File: config.mk
export PLATFORM = asap7
export DESIGN_NAME = stage_sequencer
export DESIGN_NICKNAME = d
export VERILOG_FILES = /design/src/rtl/stage_pkg.sv /design/src/rtl/stage_wait_counter.sv /design/src/rtl/stage_sequencer.sv
export SDC_FILE = /design/constraint.sdc
export NUM_CORES = 1
export LEC_CHECK = 0
export BUFFER_PORTS_ARGS = -buffer_cell BUFx2_ASAP7_75t_R
export CAP_MARGIN = 20
export CORE_MARGIN = 1.5
export CORE_UTILIZATION = 56
export CORNER = TC
export CTS_CLUSTER_DIAMETER = 8
export DETAILED_ROUTE_END_ITERATION = 12
export PLACE_DENSITY = 0.85
export SLEW_MARGIN = 20
export SYNTH_ARGS = -nofsm -noshare
export SYNTH_HDL_FRONTEND = slang
export SYNTH_SLANG_ARGS = --single-unit
File: constraint.sdc
# times in ps, capacitances in fF
create_clock -name Clock -period 790 [get_ports Clock]
set_clock_uncertainty 15 [all_clocks]
set_input_delay 39.5 -clock Clock [delete_from_list [all_inputs] [get_ports Clock]]
set_output_delay 39.5 -clock Clock [all_outputs]
set_load 1 [all_outputs]
File: src/rtl/stage_pkg.sv
// Shared definitions for the five-stage instruction sequencer: stage encodings,
// wait-counter width and the packed bundle of datapath enables.
package stage_pkg;

    localparam int STAGE_W = 3;
    localparam int WAIT_W  = 4;

    typedef enum logic [STAGE_W-1:0] {
        ST_FETCH     = 3'd1,
        ST_DECODE    = 3'd2,
        ST_EXECUTE   = 3'd3,
        ST_MEMORY    = 3'd4,
        ST_WRITEBACK = 3'd5
    } stage_e;

    typedef struct packed {
        logic ir;
        logic pc;
        logic rom1_rd;
        logic ra;
        logic rb;
        logic rz;
        logic rm;
        logic ry;
        logic ram1_wr;
        logic rf_write;
    } stage_en_t;

endpackage

File: src/rtl/stage_wait_counter.sv
// Counts MEMORY-stage wait cycles up to a limit and saturates there;
// done is high whenever the count has reached the limit.
module stage_wait_counter
    import stage_pkg::*;
(
    input  logic              Clock,
    input  logic              Reset_L,
    input  logic              clear,
    input  logic              enable,
    input  logic [WAIT_W-1:0] limit,
    output logic              done
);

    logic [WAIT_W-1:0] count_q;
    logic [WAIT_W-1:0] count_d;

    always_comb begin
        count_d = count_q;
        if (clear) begin
            count_d = '0;
        end else if (enable && (count_q != limit)) begin
            count_d = count_q + WAIT_W'(1);
        end
    end

    always_ff @(posedge Clock) begin
        if (!Reset_L) begin
            count_q <= '0;
        end else begin
            count_q <= count_d;
        end
    end

    assign done = (count_q == limit);

endmodule

File: src/rtl/stage_sequencer.sv
// Five-stage (FETCH..WRITEBACK) instruction sequencer decoding per-stage
// datapath enables, with stall/flush control, NOP handling and a retire counter.
module stage_sequencer
    import stage_pkg::*;
#(
    parameter int MEM_WAIT = 0,
    parameter int NOP_SKIP = 1,
    parameter int CNT_W    = 8
) (
    input  logic               Clock,
    input  logic               Reset_L,
    input  logic               Stall,
    input  logic               Flush,
    input  logic               NOP_FLAG,
    input  logic               WillWriteTo_Memory_H_RF_L,
    input  logic               Mem_Ready,
    output logic [STAGE_W-1:0] Stage,
    output logic               IR_Enable,
    output logic               PC_Enable,
    output logic               ROM1_Read,
    output logic               RA_Enable,
    output logic               RB_Enable,
    output logic               RZ_Enable,
    output logic               RM_Enable,
    output logic               RY_Enable,
    output logic               RAM1_Write_L,
    output logic               RF_WRITE,
    output logic               Instr_Done,
    output logic [CNT_W-1:0]   Instr_Count
);

    localparam logic [WAIT_W-1:0] WAIT_LIMIT = MEM_WAIT[WAIT_W-1:0];
    localparam logic              SKIP_NOPS  = (NOP_SKIP != 0);

    stage_e     state_q, state_d;
    logic       nop_q, nop_d;
    logic [CNT_W-1:0] cnt_q, cnt_d;
    stage_en_t  en;
    stage_en_t  en_out;
    logic       done_raw;
    logic       wait_clear;
    logic       wait_en;
    logic       wait_done;

    stage_wait_counter u_wait (
        .Clock   (Clock),
        .Reset_L (Reset_L),
        .clear   (wait_clear),
        .enable  (wait_en),
        .limit   (WAIT_LIMIT),
        .done    (wait_done)
    );

    // Mem_Ready handshake: MEMORY completes in the single cycle where the wait
    // count has reached MEM_WAIT and Mem_Ready is high; it is ignored elsewhere.
    always_comb begin
        state_d    = state_q;
        nop_d      = nop_q;
        wait_clear = 1'b0;
        wait_en    = 1'b0;
        en         = '0;
        done_raw   = 1'b0;

        if (Flush) begin
            state_d    = ST_FETCH;
            nop_d      = 1'b0;
            wait_clear = 1'b1;
        end else if (!Stall) begin
            case (state_q)
                ST_FETCH: begin
                    en.ir      = 1'b1;
                    en.pc      = 1'b1;
                    en.rom1_rd = 1'b1;
                    nop_d      = 1'b0;
                    state_d    = ST_DECODE;
                end
                ST_DECODE: begin
                    if (NOP_FLAG && SKIP_NOPS) begin
                        done_raw = 1'b1;
                        state_d  = ST_FETCH;
                    end else begin
                        nop_d   = NOP_FLAG;
                        en.ra   = !NOP_FLAG;
                        en.rb   = !NOP_FLAG;
                        state_d = ST_EXECUTE;
                    end
                end
                ST_EXECUTE: begin
                    en.rz      = !nop_q;
                    en.rm      = !nop_q;
                    wait_clear = 1'b1;
                    state_d    = ST_MEMORY;
                end
                ST_MEMORY: begin
                    // A walking NOP keeps normal MEMORY timing, just without enables.
                    wait_en = 1'b1;
                    if (wait_done && Mem_Ready) begin
                        en.ry      = !nop_q;
                        en.ram1_wr = !nop_q && WillWriteTo_Memory_H_RF_L;
                        state_d    = ST_WRITEBACK;
                    end
                end
                ST_WRITEBACK: begin
                    en.rf_write = !nop_q && !WillWriteTo_Memory_H_RF_L;
                    done_raw    = 1'b1;
                    nop_d       = 1'b0;
                    state_d     = ST_FETCH;
                end
                default: begin
                    nop_d      = 1'b0;
                    wait_clear = 1'b1;
                    state_d    = ST_FETCH;
                end
            endcase
        end
    end

    always_comb begin
        cnt_d = cnt_q;
        if (Instr_Done) begin
            cnt_d = cnt_q + CNT_W'(1);
        end
    end

    always_ff @(posedge Clock) begin
        if (!Reset_L) begin
            state_q <= ST_FETCH;
            nop_q   <= 1'b0;
            cnt_q   <= '0;
        end else begin
            state_q <= state_d;
            nop_q   <= nop_d;
            cnt_q   <= cnt_d;
        end
    end

    // Stall and Flush already suppress enables above; reset is gated here.
    assign en_out     = Reset_L ? en : '0;
    assign Instr_Done = Reset_L && done_raw;

    assign Stage        = state_q;
    assign IR_Enable    = en_out.ir;
    assign PC_Enable    = en_out.pc;
    assign ROM1_Read    = en_out.rom1_rd;
    assign RA_Enable    = en_out.ra;
    assign RB_Enable    = en_out.rb;
    assign RZ_Enable    = en_out.rz;
    assign RM_Enable    = en_out.rm;
    assign RY_Enable    = en_out.ry;
    assign RAM1_Write_L = en_out.ram1_wr;
    assign RF_WRITE     = en_out.rf_write;
    assign Instr_Count  = cnt_q;

endmodule

## After elaboration in Yosys (flattened, before gate mapping)

Cells that the tools add are included.

| word-level totals | value |
|---|---|
| register bits | 16 |
| word-level logic and storage cells | 57 |

| operators by class | value |
|---|---|
| add/subtract/negate cells | 2 |
| multiplexer cells | 25 |
| eq/ne operators | 7 |
| bitwise operators | 3 |
| reduce and logical (&&, ||, !) cells | 16 |

Operators with widths:

| cell | number |
|---|---|
| $mux W10 | 3 |
| $mux W2 | 6 |
| $pmux W3 S4 | 1 |
| $mux W1 | 11 |
| $add A8 B1 Y8 const B | 1 |
| $eq A3 B2 Y1 const B | 2 |
| $eq A3 B3 Y1 const B | 2 |
| $mux W3 | 2 |
| $reduce_or A2 Y1 | 3 |
| $logic_and A1 B1 Y1 | 5 |
| $add A4 B1 Y4 const B | 1 |
| $logic_not A4 Y1 | 1 |
| $ne A2 B2 Y1 const B | 2 |
| $pmux W1 S2 | 2 |
| $reduce_bool A4 Y1 | 1 |
| $reduce_or A4 Y1 | 1 |
| $eq A3 B1 Y1 const B | 1 |
| $logic_not A1 Y1 | 3 |
| $not A1 Y1 | 3 |
| $reduce_and A3 Y1 | 1 |
| $reduce_and A2 Y1 | 1 |

## Longest topological paths before layout

Gate-level depths: netlist (run 1).

| depth | value |
|---|---|
| depth after elaboration | 7 |
| depth in mapped cells | 7 |
| mapped depth without buffers | 5 |

## By module

From an unflattened synthesis (run 1), not the netlist that was laid out.

| unflattened totals | value |
|---|---|
| cells, all modules | 123 |
| area, all modules | 14.332 µm² |

By module, submodules not included:

| module | seq. area each (µm²) | area each (µm²) | times used | cells each |
|---|---|---|---|---|
| stage_sequencer | 3.208 | 10.337 | 1 | 90 |
| stage_wait_counter | 1.166 | 3.995 | 1 | 33 |

## Worst setup path before layout (run 1)

Ideal clock, no wire load.

| timing path | value |
|---|---|
| kind | reg-to-reg |
| start point | register cnt_q[2] (netlist: Instr_Count[2]) |
| end point | register cnt_q[7] (netlist: Instr_Count[7]) |
| clock period less this slack | 271.5 ps |
| data required time | 769.3 ps |
| path slack | 518.5 ps |
| data arrival time | 250.8 ps |
| stages on the path, launching flop included | 6 |
| setup time | 5.7 ps |
| cell sequence | DFFHQNx1 -> OR4x1 -> OR5x1 -> AO21x2 -> OA211x2 -> AO21x2 |

| between the ends | value |
|---|---|
| word-level cells in the longest chain between the ends | 1 |

RTL lines:

| item | line | source |
|---|---|---|
| from (decl) | stage_sequencer.sv:37 | `logic [CNT_W-1:0] cnt_q, cnt_d;` |
| from (signal assigned) | stage_sequencer.sv:133 | `cnt_q <= cnt_d;` |
| $add A8 B1 Y8 | stage_sequencer.sv:121 | `cnt_d = cnt_q + CNT_W'(1);` |

No other way between the ends.
A chain may end at the register's enable or synchronous reset.

## Worst setup path in the final report (run 1)

| timing path | value |
|---|---|
| start point | register state_q[1] (netlist: Stage[1]) |
| end point | output port Instr_Done |

| between the ends | value |
|---|---|
| word-level cells in the longest chain between the ends | 5 |
| elaborated cells on any way between the ends | 6 |
| those cells by class | eq/ne: 2; mux: 3; reduce/logical: 1 |

RTL lines:

| item | line | source |
|---|---|---|
| from (decl) | stage_sequencer.sv:35 | `stage_e state_q, state_d;` |
| from (signal assigned) | stage_sequencer.sv:131 | `state_q <= state_d;` |
| $eq A3 B3 Y1 / $eq A3 B2 Y1 (equally long branches) | stage_sequencer.sv:69 | `case (state_q)` |
| $pmux W1 S2 (*) | stage_sequencer.sv:69 |  |
| $mux W1 (*) | stage_sequencer.sv:68 | `end else if (!Stall) begin` |
| $mux W1 (*) | stage_sequencer.sv:64 | `if (Flush) begin` |
| $logic_and A1 B1 Y1 (*) | stage_sequencer.sv:139 | `assign Instr_Done = Reset_L && done_raw;` |
| to (decl) | stage_sequencer.sv:28 | `output logic Instr_Done,` |

Mark *: on every way between the ends. The rest lies on a longest branch, timed or not.

==> metrics.md, run 1 <==
| Metric | Value |
|---|---|
| Status | finished clean |
| CTS tree | done |
| Post-CTS Resized | 0 |
| Site Rows | 17 |
| Io pins | 29 |
| CP endpoint kind | primary output |
| Dominant synthesized flop cell | DFFHQNx1 |
| Largest net degree at the start of global routing | 13 |
| RSZ-0062 raised after global routing | no |
| Vias in the first global route | 983 |
| IO Port Bufs | 28 |
| Starting Density | 59.1% |
| Die H | 7.82 microns |
| WHS | 11.0 ps |
| P_leak | 0.0149 uW |
| Yosys reg bits | 15 |
| CP Max Fanout | 9 |
| Drt pass-1 iters | 4 |
| Syn-to-layout area delta | 20.0% |
| CTS root buf | BUFx2 |
| Die width | 7.82 microns |
| Fin crit share | 43.6% |
| DRT iter0 DRCs | 38 |
| Dpl hpwl | 200 microns |
| Clock slew at reported path FFs | 28 ps |
| Via/cell ratio | 6.24 |
| Hold Crit Depth | 3 |
| Antenna-violating nets left | 0 |
| Residual DRC | 0 |
| # hold bufs at CTS | 0 |
| Maximum VDD drop | 1060 uV |
| Core area | 22.1 sq um |
| Ys async rst share | 0% |
| WL final | 253 microns |
| Startpoint Class | register |
| Die ar. | 61.2 sq um |
| Layout Nets | 143 |
| Fin. Hold Viols | 0 |
| Antenna cells | 0 |
| Drt wl/cell | 1.50 microns |
| Worst-Skew Late Latency | 43 ps |
| Synthesized Nets | 119 |
| Fillers | 133 |
| Slew margin rel. | 73.9% |
| Final setup fails | 0 |
| WP data arrival | 290 ps |
| Sequential fraction of the synthesis area | 33.6% |
| Gr ovfl total | 0 |
| Setup TNS | 0 ps |
| Vias | 1055 |
| # Post-CTS Setup Buffers | 0 |
| Total CTS buffers | 3 |
| Netlist cell types | 26 |
| PwrDens | 2520 nW/um^2 |
| Cells after Synth | 112 |
| Synth Warn # | 1 |
| GRT Total Usage | 5.29% |
| Cell Area, Synth | 13.0 sq um |
| R2r worst-path depth | 5 |
| Tightest Pin Transition | 83.4 ps |
| FMAX | 2.90 GHz |
| Routability cong. | 0.500 |
| Sink Count | 15 |
| Hold/Removal Path Class | in2reg |
| CP required | 736 ps |
| Crit path kind | reg2out |
| Max Slew Vio Count | 0 |
| H-tree levels | 1 |
| Global-route wire length before repair | 418 microns |
| Avg Cell Area, Syn | 0.116 sq um |
| Share of layout cells above drive strength 1 | 40.0% |
| Max Cap Viol | 0 |
| Min cycle time layout | 345 ps |
| Bufs on Longest Clock Path | 2 |
placed cells by master, fill, tap and decap left out:
cell type  synthesis  routed
AO21x2             2       2
OR4x1              2       2
DFFHQNx1          15      15
OAI21x1            2       2
BUFx2              5      32
AND3x1            11      11
OR3x1              8       8
OA211x2            3       3
AO221x1            1       1
NOR3x1             1       1
NOR2x1             3       3
INVx4              1       1
OR2x2              4       4
AND4x1             5       5
INVx1             15      15
OR5x1              2       2
AND2x2             4       4
AO22x1             1       1
INVx2              1       1
NAND2x1            6       6
OA21x2             3       3
AO21x1             6       6
AOI21x1            3       3
XNOR2x2            3       3
XOR2x2             1       1
final timing paths:
check                               from                          end  slack (ps)
max reg2reg        Stage[1]$_SDFFE_PP0P_  Instr_Count[1]$_SDFFE_PN0P_         498
min reg2reg  Instr_Count[7]$_SDFFE_PN0P_  Instr_Count[7]$_SDFFE_PN0P_          49
max                Stage[1]$_SDFFE_PP0P_                   Instr_Done         445
min                                Flush        Stage[1]$_SDFFE_PP0P_          11
worst max-delay path, stage by stage, from the launching register on:
cell      delay [ps]
DFFHQNx1          89
INVx4             21
OR3x1             41
AO21x1            52
INVx1             19
BUFx2             22
metal layers:
metal | up-vias | track usage (%) | wire length, microns
M3 | 73 | 10.1 | 116
M1 | 422 | - | -
M4 | 20 | 2.06 | 26
M5 | 0 | 2.10 | 15
M6 | 0 | 0 | 0
M2 | 540 | 11.6 | 95
M7 | - | 0 | 0
sequential cells by signal, indices dropped and copies added, names as in the netlist:
signal,cells
u_wait.count_q,4
Instr_Count,8
Stage,3
per-stage QoR:
step                      area (sq um)  worst slack (ps)  cells  util (%)  power (uW)
after floorplan                   13.0               518    112         -        27.0
after global placement            15.4               502    165      69.6        28.0
after detailed placement          15.4               498    165      69.6        28.0
after CTS                         15.6               445    169      70.9        39.6
after global routing              15.6               434    169      70.9        40.5
final                             15.6               445    169      70.9        39.5
cell usage after synthesis (2+ instances only):
cell type	number	area [sq um]
BUFx3	4	0.350
OA211x2	3	0.350
AND3x1	11	0.962
AO21x1	6	0.525
OR4x1	2	0.204
NOR2x1	3	0.262
AO21x2	2	0.204
AND2x2	4	0.350
DFFHQNx1	15	4.37
OA21x2	3	0.306
AND4x1	5	0.510
XNOR2x2	3	0.481
NAND2x1	6	0.525
OR3x1	8	0.700
BUFx2	5	0.365
OAI21x1	2	0.233
OR2x2	4	0.350
INVx1	15	0.656
OR5x1	2	0.233
AOI21x1	3	0.350
cell type report:
cell class	instances	area (sq um)	share of cell area [%]
Sequential cell	15	4.37	28.0
Clock buffer	4	0.292	1.86
Timing Repair Buffer	28	2.04	13.0
Inverter	17	0.802	5.13
Tap cell	34	0.991	6.34
Multi-Input combinational cell	71	7.14	45.7
where the power goes:
group          total [uW]  switching (uW)  internal [uW]
combinational        4.08            2.22           1.85
sequential           23.0           0.480           22.5
clock                12.4            7.26           5.16
logic make-up (layout without fill, tap and decap cells):
kind of cell	Yosys count	after routing	synth area share, %
XOR/XNOR	4	4	4.92
AND/OR/NAND/NOR	46	46	32.7
flip-flops	15	15	33.6
AO/OA/AOI/OAI	21	21	17.2
buffers and inverters	26	49	11.6
Note: power is estimated with default switching activity, not from simulation.
==> inputs of run 2 (changes only) <==
CORE_UTILIZATION = 47   (was 56)
PLACE_DENSITY = 0.77   (was 0.85)
clock period = 310 ps   (was 790 ps; I/O delays follow)
==> run 2 against run 1 <==
Net effect: critical path depth unchanged; sequential power increased to 2.5 times the previous value; via count increased by 4.7%; critical endpoint unchanged.
==> metrics.md, run 2 (synthesis results as in run 1) <==
| Metric | Value |
|---|---|
| GRT Total Usage | 5.00% (-0.28 points) |
| Clock slew at reported path FFs | 30 ps (+2 ps) |
| Final Power | 114 uW (+190%) |
| Clock Power Share | 37.7% (+6.2 points) |
| Tightest Pin Transition | 49.3 ps (-34.1 ps) |
| Dpl hpwl | 208 microns (+4.1%) |
| Maximum VDD drop | 3840 uV (+260%) |
| Total CTS buffers | 3 (unchanged) |
| DRT iter0 DRCs | 26 (-32%) |
| Fin crit share | 95.5% |
| Final setup fails | 0 (unchanged) |
| CP Max Fanout | 9 (unchanged) |
| Die width | 8.27 microns (+5.6%) |
| Share of layout cells above drive strength 1 | 46.9% (+6.9 points) |
| Sw Share | 23.5% (-1.7 points) |
| R2r startpoint | Instr_Count[1]$_SDFFE_PN0P_ |
| Most common cell after layout, fill and taps aside | BUFx2 |
| Layout Nets | 153 (+7.0%) |
| CP endpoint kind | primary output |
| Bufs on Longest Clock Path | 2 (unchanged) |
| Post-Place Cell Area | 15.8 sq um (+3.0%) |
| Global-route wire length before repair | 457 microns (+9.3%) |
| Setup WS pre-CTS | 30.3 ps (-468 ps) |
| Max Cap Viol | 0 (unchanged) |
| Sink Count | 15 (unchanged) |
| Setup TNS | 0 ps (unchanged) |
| Largest net degree at the start of global routing | 13 (unchanged) |
| Syn-to-layout area delta | 28.4% |
| Residual DRC | 0 (unchanged) |
| Gr ovfl total | 0 (unchanged) |
| Drt wl/cell | 1.48 microns (-1.1%) |
| Hold/Removal Path Class | in2reg |
| Routability cong. | 0.501 (+0.12%) |
| WL final | 271 microns (+7.1%) |
| Switching pwr | 26.8 uW (+170%) |
| Worst Min Path Start | Reset_L |
| Comb power frac | 11.0% (+0.7 points) |
| Site Rows | 19 (+2) |
| IO Port Bufs | 28 (unchanged) |
| Vias | 1105 (+4.7%) |
| H-tree levels | 1 (unchanged) |
| Drt pass-1 iters | 2 (-2) |
| Max reg flops | 8 (unchanged) |
| Fin. Hold Viols | 0 (unchanged) |
| PwrDens | 6790 nW/um^2 (+170%) |
| Antenna-violating nets left | 0 (unchanged) |
| WP data arrival | 265 ps (-25 ps) |
| CTS root buf | BUFx2 |
| Non-Filler Cell Area, Final | 16.7 sq um (+7.0%) |
| CTS tree | done |
| Die H | 8.27 microns (+5.6%) |
| Crit path kind | reg2out |
| Via/cell ratio | 6.04 (-3.3%) |
| Antenna cells | 0 (unchanged) |
| Die ar. | 68.3 sq um (+12%) |
| FMAX | 3.38 GHz |
| Max Slew Vio Count | 0 (unchanged) |
| Min cycle time layout | 296 ps |
| Core area | 26.9 sq um (+22%) |
| Startpoint Class | register |
| Internal Pwr Total | 86.9 uW (+190%) |
| Vias in the first global route | 1080 (+9.9%) |
| Sequential share of power | 51.3% (-6.9 points) |
| Worst setup margin | 14.1 ps (-431 ps) |
| CP required | 280 ps (-456 ps) |
| Worst-Skew Late Latency | 44 ps (about the same) |
| Status | finished clean |
| Starting Density | 48.5% (-11 points) |
| Commonest cells after routing, fill and taps aside | 37 x BUFx2, 14 x INVx1, 13 x DFFHQNx1 |
| Io pins | 29 (unchanged) |
| RSZ-0062 raised after global routing | no |
| P_leak | 0.0166 uW (+11%) |
| Crit path from | Stage[1]$_SDFFE_PP0P_ |
| Slew margin rel. | 84.6% (+11 points) |
-- run 2: power groups by stage --
stage | clock [uW] | sequential (uW) | combinational [uW]
detailed placement | 0 | 60.8 | 11.3
floorplan | 0 | 60.0 | 8.71
CTS | 43.2 | 58.3 | 12.5
global route | 45.5 | 58.4 | 13.1
finish | 42.8 | 58.4 | 12.5
global placement | 0 | 60.7 | 11.2
-- run 2: critical path, cell delays in order (launching register included) --
cell and delay, ps:
DFFHQNx1 72, BUFx3 34, OR3x1 36, AO21x2 42, INVx1 14, BUFx2 20
-- run 2: cell type report --
class | instances | area (sq um)
Clock buffer | 4 | 0.423
Fill cell | 149 | 10.1
Multi-Input combinational cell | 71 | 7.16
Tap cell | 38 | 1.11
Inverter | 17 | 0.816
Timing Repair Buffer | 38 | 2.83
Sequential cell | 15 | 4.40
-- run 2: repair_timing --
action,in CTS,in global routing
pin swaps,0,0
setup endpoints to repair,1,2
hold buffers,6,0
hold endpoints to repair,8,0
resized for setup,2,2
setup buffers,0,0
-- run 2: per-layer routing --
metal	global-route usage, %	wire length, microns	part of all wire [%]	vias to the layer above
M4	1.69	18	6.6	24
M2	10.3	99	37	574
M6	0	0	0	0
M1	-	-	-	442
M7	0	0	0	-
M5	2.28	18	6.6	0
M3	10.0	135	50	65
-- run 2: worst paths after layout --
path                                                    end  slack [ps]  cells after the start
worst min register to register  Instr_Count[7]$_SDFFE_PN0P_          48                      1
worst max register to register  Instr_Count[7]$_SDFFE_PN0P_          34                      5
worst min-delay path            Instr_Count[2]$_SDFFE_PN0P_           2                      3
worst max-delay path                             Instr_Done          14                      5
-- run 2: through the flow --
step | std cells | hold WS (ps) | utilization (%)
2_1_floorplan | 112 | 13.2 | -
3_3_place_gp | 173 | 37.5 | 58.9
3_5_place_dp | 173 | 37.3 | 58.9
4_1_cts | 183 | 1.90 | 62.2
5_1_grt | 183 | 1.67 | 62.3
6_report | 183 | 2.03 | 62.3
==> inputs of run 3 (changes only) <==
CAP_MARGIN = 15   (was 20)
CELL_PAD_IN_SITES_DETAIL_PLACEMENT = 0   (was not set)
CELL_PAD_IN_SITES_GLOBAL_PLACEMENT = 1   (was not set)
CORE_UTILIZATION = 35   (was 47)
PLACE_DENSITY = not set   (was 0.77)
PLACE_DENSITY_LB_ADDON = 0.1   (was not set)
==> run 3 against run 2 <==
Net effect: via count is 3.0% lower; clock-buffer cell count stayed put; highest routed layer unchanged; largest power group unchanged; routed wire length is 0.37% lower.
==> metrics.md, run 3 (synthesis results as in run 1) <==
| Metric | Value |
|---|---|
| Min cycle time layout | 297 ps (+1.05 ps) |
| Max Cap Viol | 0 (unchanged) |
| Share of layout cells above drive strength 1 | 45.5% (-1.4 points) |
| RSZ-0062 raised after global routing | no |
| Die ar. | 82.8 sq um (+21%) |
| Via/cell ratio | 5.67 (-6.1%) |
| Drt wl/cell | 1.43 microns (-3.5%) |
| Sink Count | 15 (unchanged) |
| Antenna cells | 0 (unchanged) |
| Fillers | 211 (+42%) |
| CP required | 280 ps (about the same) |
| CP Max Fanout | 6 (-3) |
| Layout Cells excl Fill | 189 (+3.3%) |
| Syn-to-layout area delta | 29.7% |
| Site Rows | 22 (+3) |
| CTS root buf | BUFx2 |
| Setup WS pre-CTS | 37.6 ps (+7.31 ps) |
| IO Port Bufs | 28 (unchanged) |
| Setup TNS | 0 ps (unchanged) |
| Crit path kind | reg2out |
| Core area | 35.9 sq um (+34%) |
| Placed cell count | 181 (+4.6%) |
| Io pins | 29 (unchanged) |
| Die width | 9.10 microns (+10%) |
| Total CTS buffers | 3 (unchanged) |
| Routed wl M3 | 131 microns (-3.0%) |
| Largest net degree at the start of global routing | 13 (unchanged) |
| DRT iter0 DRCs | 13 (-50%) |
| Maximum VDD drop | 1790 uV (-53%) |
| WP data arrival | 266 ps (about the same) |
| Multi-input logic area | 7.16 sq um (unchanged) |
| Gr ovfl total | 0 (unchanged) |
| Max reg flops | 8 (unchanged) |
| CP endpoint kind | primary output |
| Worst-Skew Late Latency | 45 ps (about the same) |
| Status | finished clean |
| Max Slew Vio Count | 0 (unchanged) |
| Slew margin rel. | 84.6% (about the same) |
| Residual DRC | 0 (unchanged) |
| Layout Nets | 153 (unchanged) |
| Clock slew at reported path FFs | 30 ps (about the same) |
| GRT Total Usage | 4.36% (-0.64 points) |
| Starting Density | 36.3% (-12 points) |
| Vias | 1072 (-3.0%) |
| Commonest cells after routing, fill and taps aside | 35 x BUFx2, 15 x DFFHQNx1, 14 x INVx1 |
| Drt pass-1 iters | 2 (unchanged) |
| Startpoint Class | register |
| Die H | 9.10 microns (+10%) |
| Final setup fails | 0 (unchanged) |
| PwrDens | 6730 nW/um^2 (-1.0%) |
| Antenna-violating nets left | 0 (unchanged) |
| Most common cell after layout, fill and taps aside | BUFx2 |
| Dpl hpwl | 218 microns (+4.8%) |
| Bufs on Longest Clock Path | 2 (unchanged) |
| Hold/Removal Path Class | in2reg |
| Vias in the first global route | 1035 (-4.2%) |
| Fin crit share | 95.8% (+0.34 points) |
| P_leak | 0.0166 uW (+0.24%) |
| Tightest Pin Transition | 49.4 ps (+0.113 ps) |
| Reg area | 4.37 sq um (-0.66%) |
| Fin. Hold Viols | 0 (unchanged) |
| FMAX | 3.37 GHz (-0.35%) |
| CTS tree | done |
| M2 wire length | 107 microns (+8.1%) |
| Routability cong. | 0.481 (-3.9%) |
| Global-route wire length before repair | 452 microns (-1.1%) |
| Worst setup margin | 13.0 ps (-1.05 ps) |
| DR WL M4 | 16 microns (-11%) |
| WL final | 270 microns (-0.37%) |
| H-tree levels | 1 (unchanged) |
| # Post-CTS Setup Buffers | 0 (unchanged) |
-- run 3: layout make-up --
| class | count | share of cell area (%) |
|---|---|---|
| multi-input combinational | 71 | 42.3 |
| sequential | 15 | 25.9 |
| timing repair buffer | 38 | 16.9 |
| tap | 44 | 7.59 |
| inverter | 17 | 4.83 |
| clock buffer | 4 | 2.50 |
-- run 3: through the flow --
| step | area, sq um | total power (uW) | utilization [%] | hold WS, ps |
|---|---|---|---|---|
| floorplan | 13.0 | 68.7 | - | 13.2 |
| global route | 16.9 | 117 | 47.1 | 2.99 |
| detailed placement | 16.2 | 72.5 | 45.0 | 39.0 |
| global placement | 16.2 | 72.5 | 45.0 | 38.7 |
| finish | 16.9 | 114 | 47.1 | 3.33 |
| CTS | 16.9 | 115 | 47.0 | 1.22 |
-- run 3: what timing repair did --
action	CTS	global route
endpoints found under the hold margin	8	0
pin swaps	0	0
hold buffers	4	0
gates resized for setup	1	1
endpoints found under the setup margin	1	1
-- run 3: report_power, final --
group / total [uW] / leakage (uW) / switching [uW] / internal [uW]
logic: 12.8 / 0.0128 / 6.70 / 6.07
clock network: 43.0 / 0.000512 / 19.5 / 23.4
registers: 58.0 / 0.00328 / 0.658 / 57.3
-- run 3: worst paths after layout --
check | startpoint | to | slack (ps) | cells after the start
min | Reset_L | Instr_Count[2]$_SDFFE_PN0P_ | 3 | 3
min reg2reg | Instr_Count[7]$_SDFFE_PN0P_ | Instr_Count[7]$_SDFFE_PN0P_ | 48 | 1
max reg2reg | Instr_Count[1]$_SDFFE_PN0P_ | Instr_Count[7]$_SDFFE_PN0P_ | 30 | 5
max | Stage[2]$_SDFFE_PP0P_ | RAM1_Write_L | 13 | 6
-- run 3: worst max-delay path, cell delays in order (launching register included) --
cell,delay [ps]
DFFHQNx1,72
BUFx3,33
INVx2,16
AND3x1,26
AND4x1,34
AND2x2,22
BUFx2,18
-- run 3: metal layers --
metal	global-route usage, %	share of wire, %	up-vias
M2	9.19	40	555
M3	8.33	49	53
M6	0	0	0
M7	0	0	-
M4	1.58	5.9	22
M1	-	-	442
M5	2.23	5.6	0
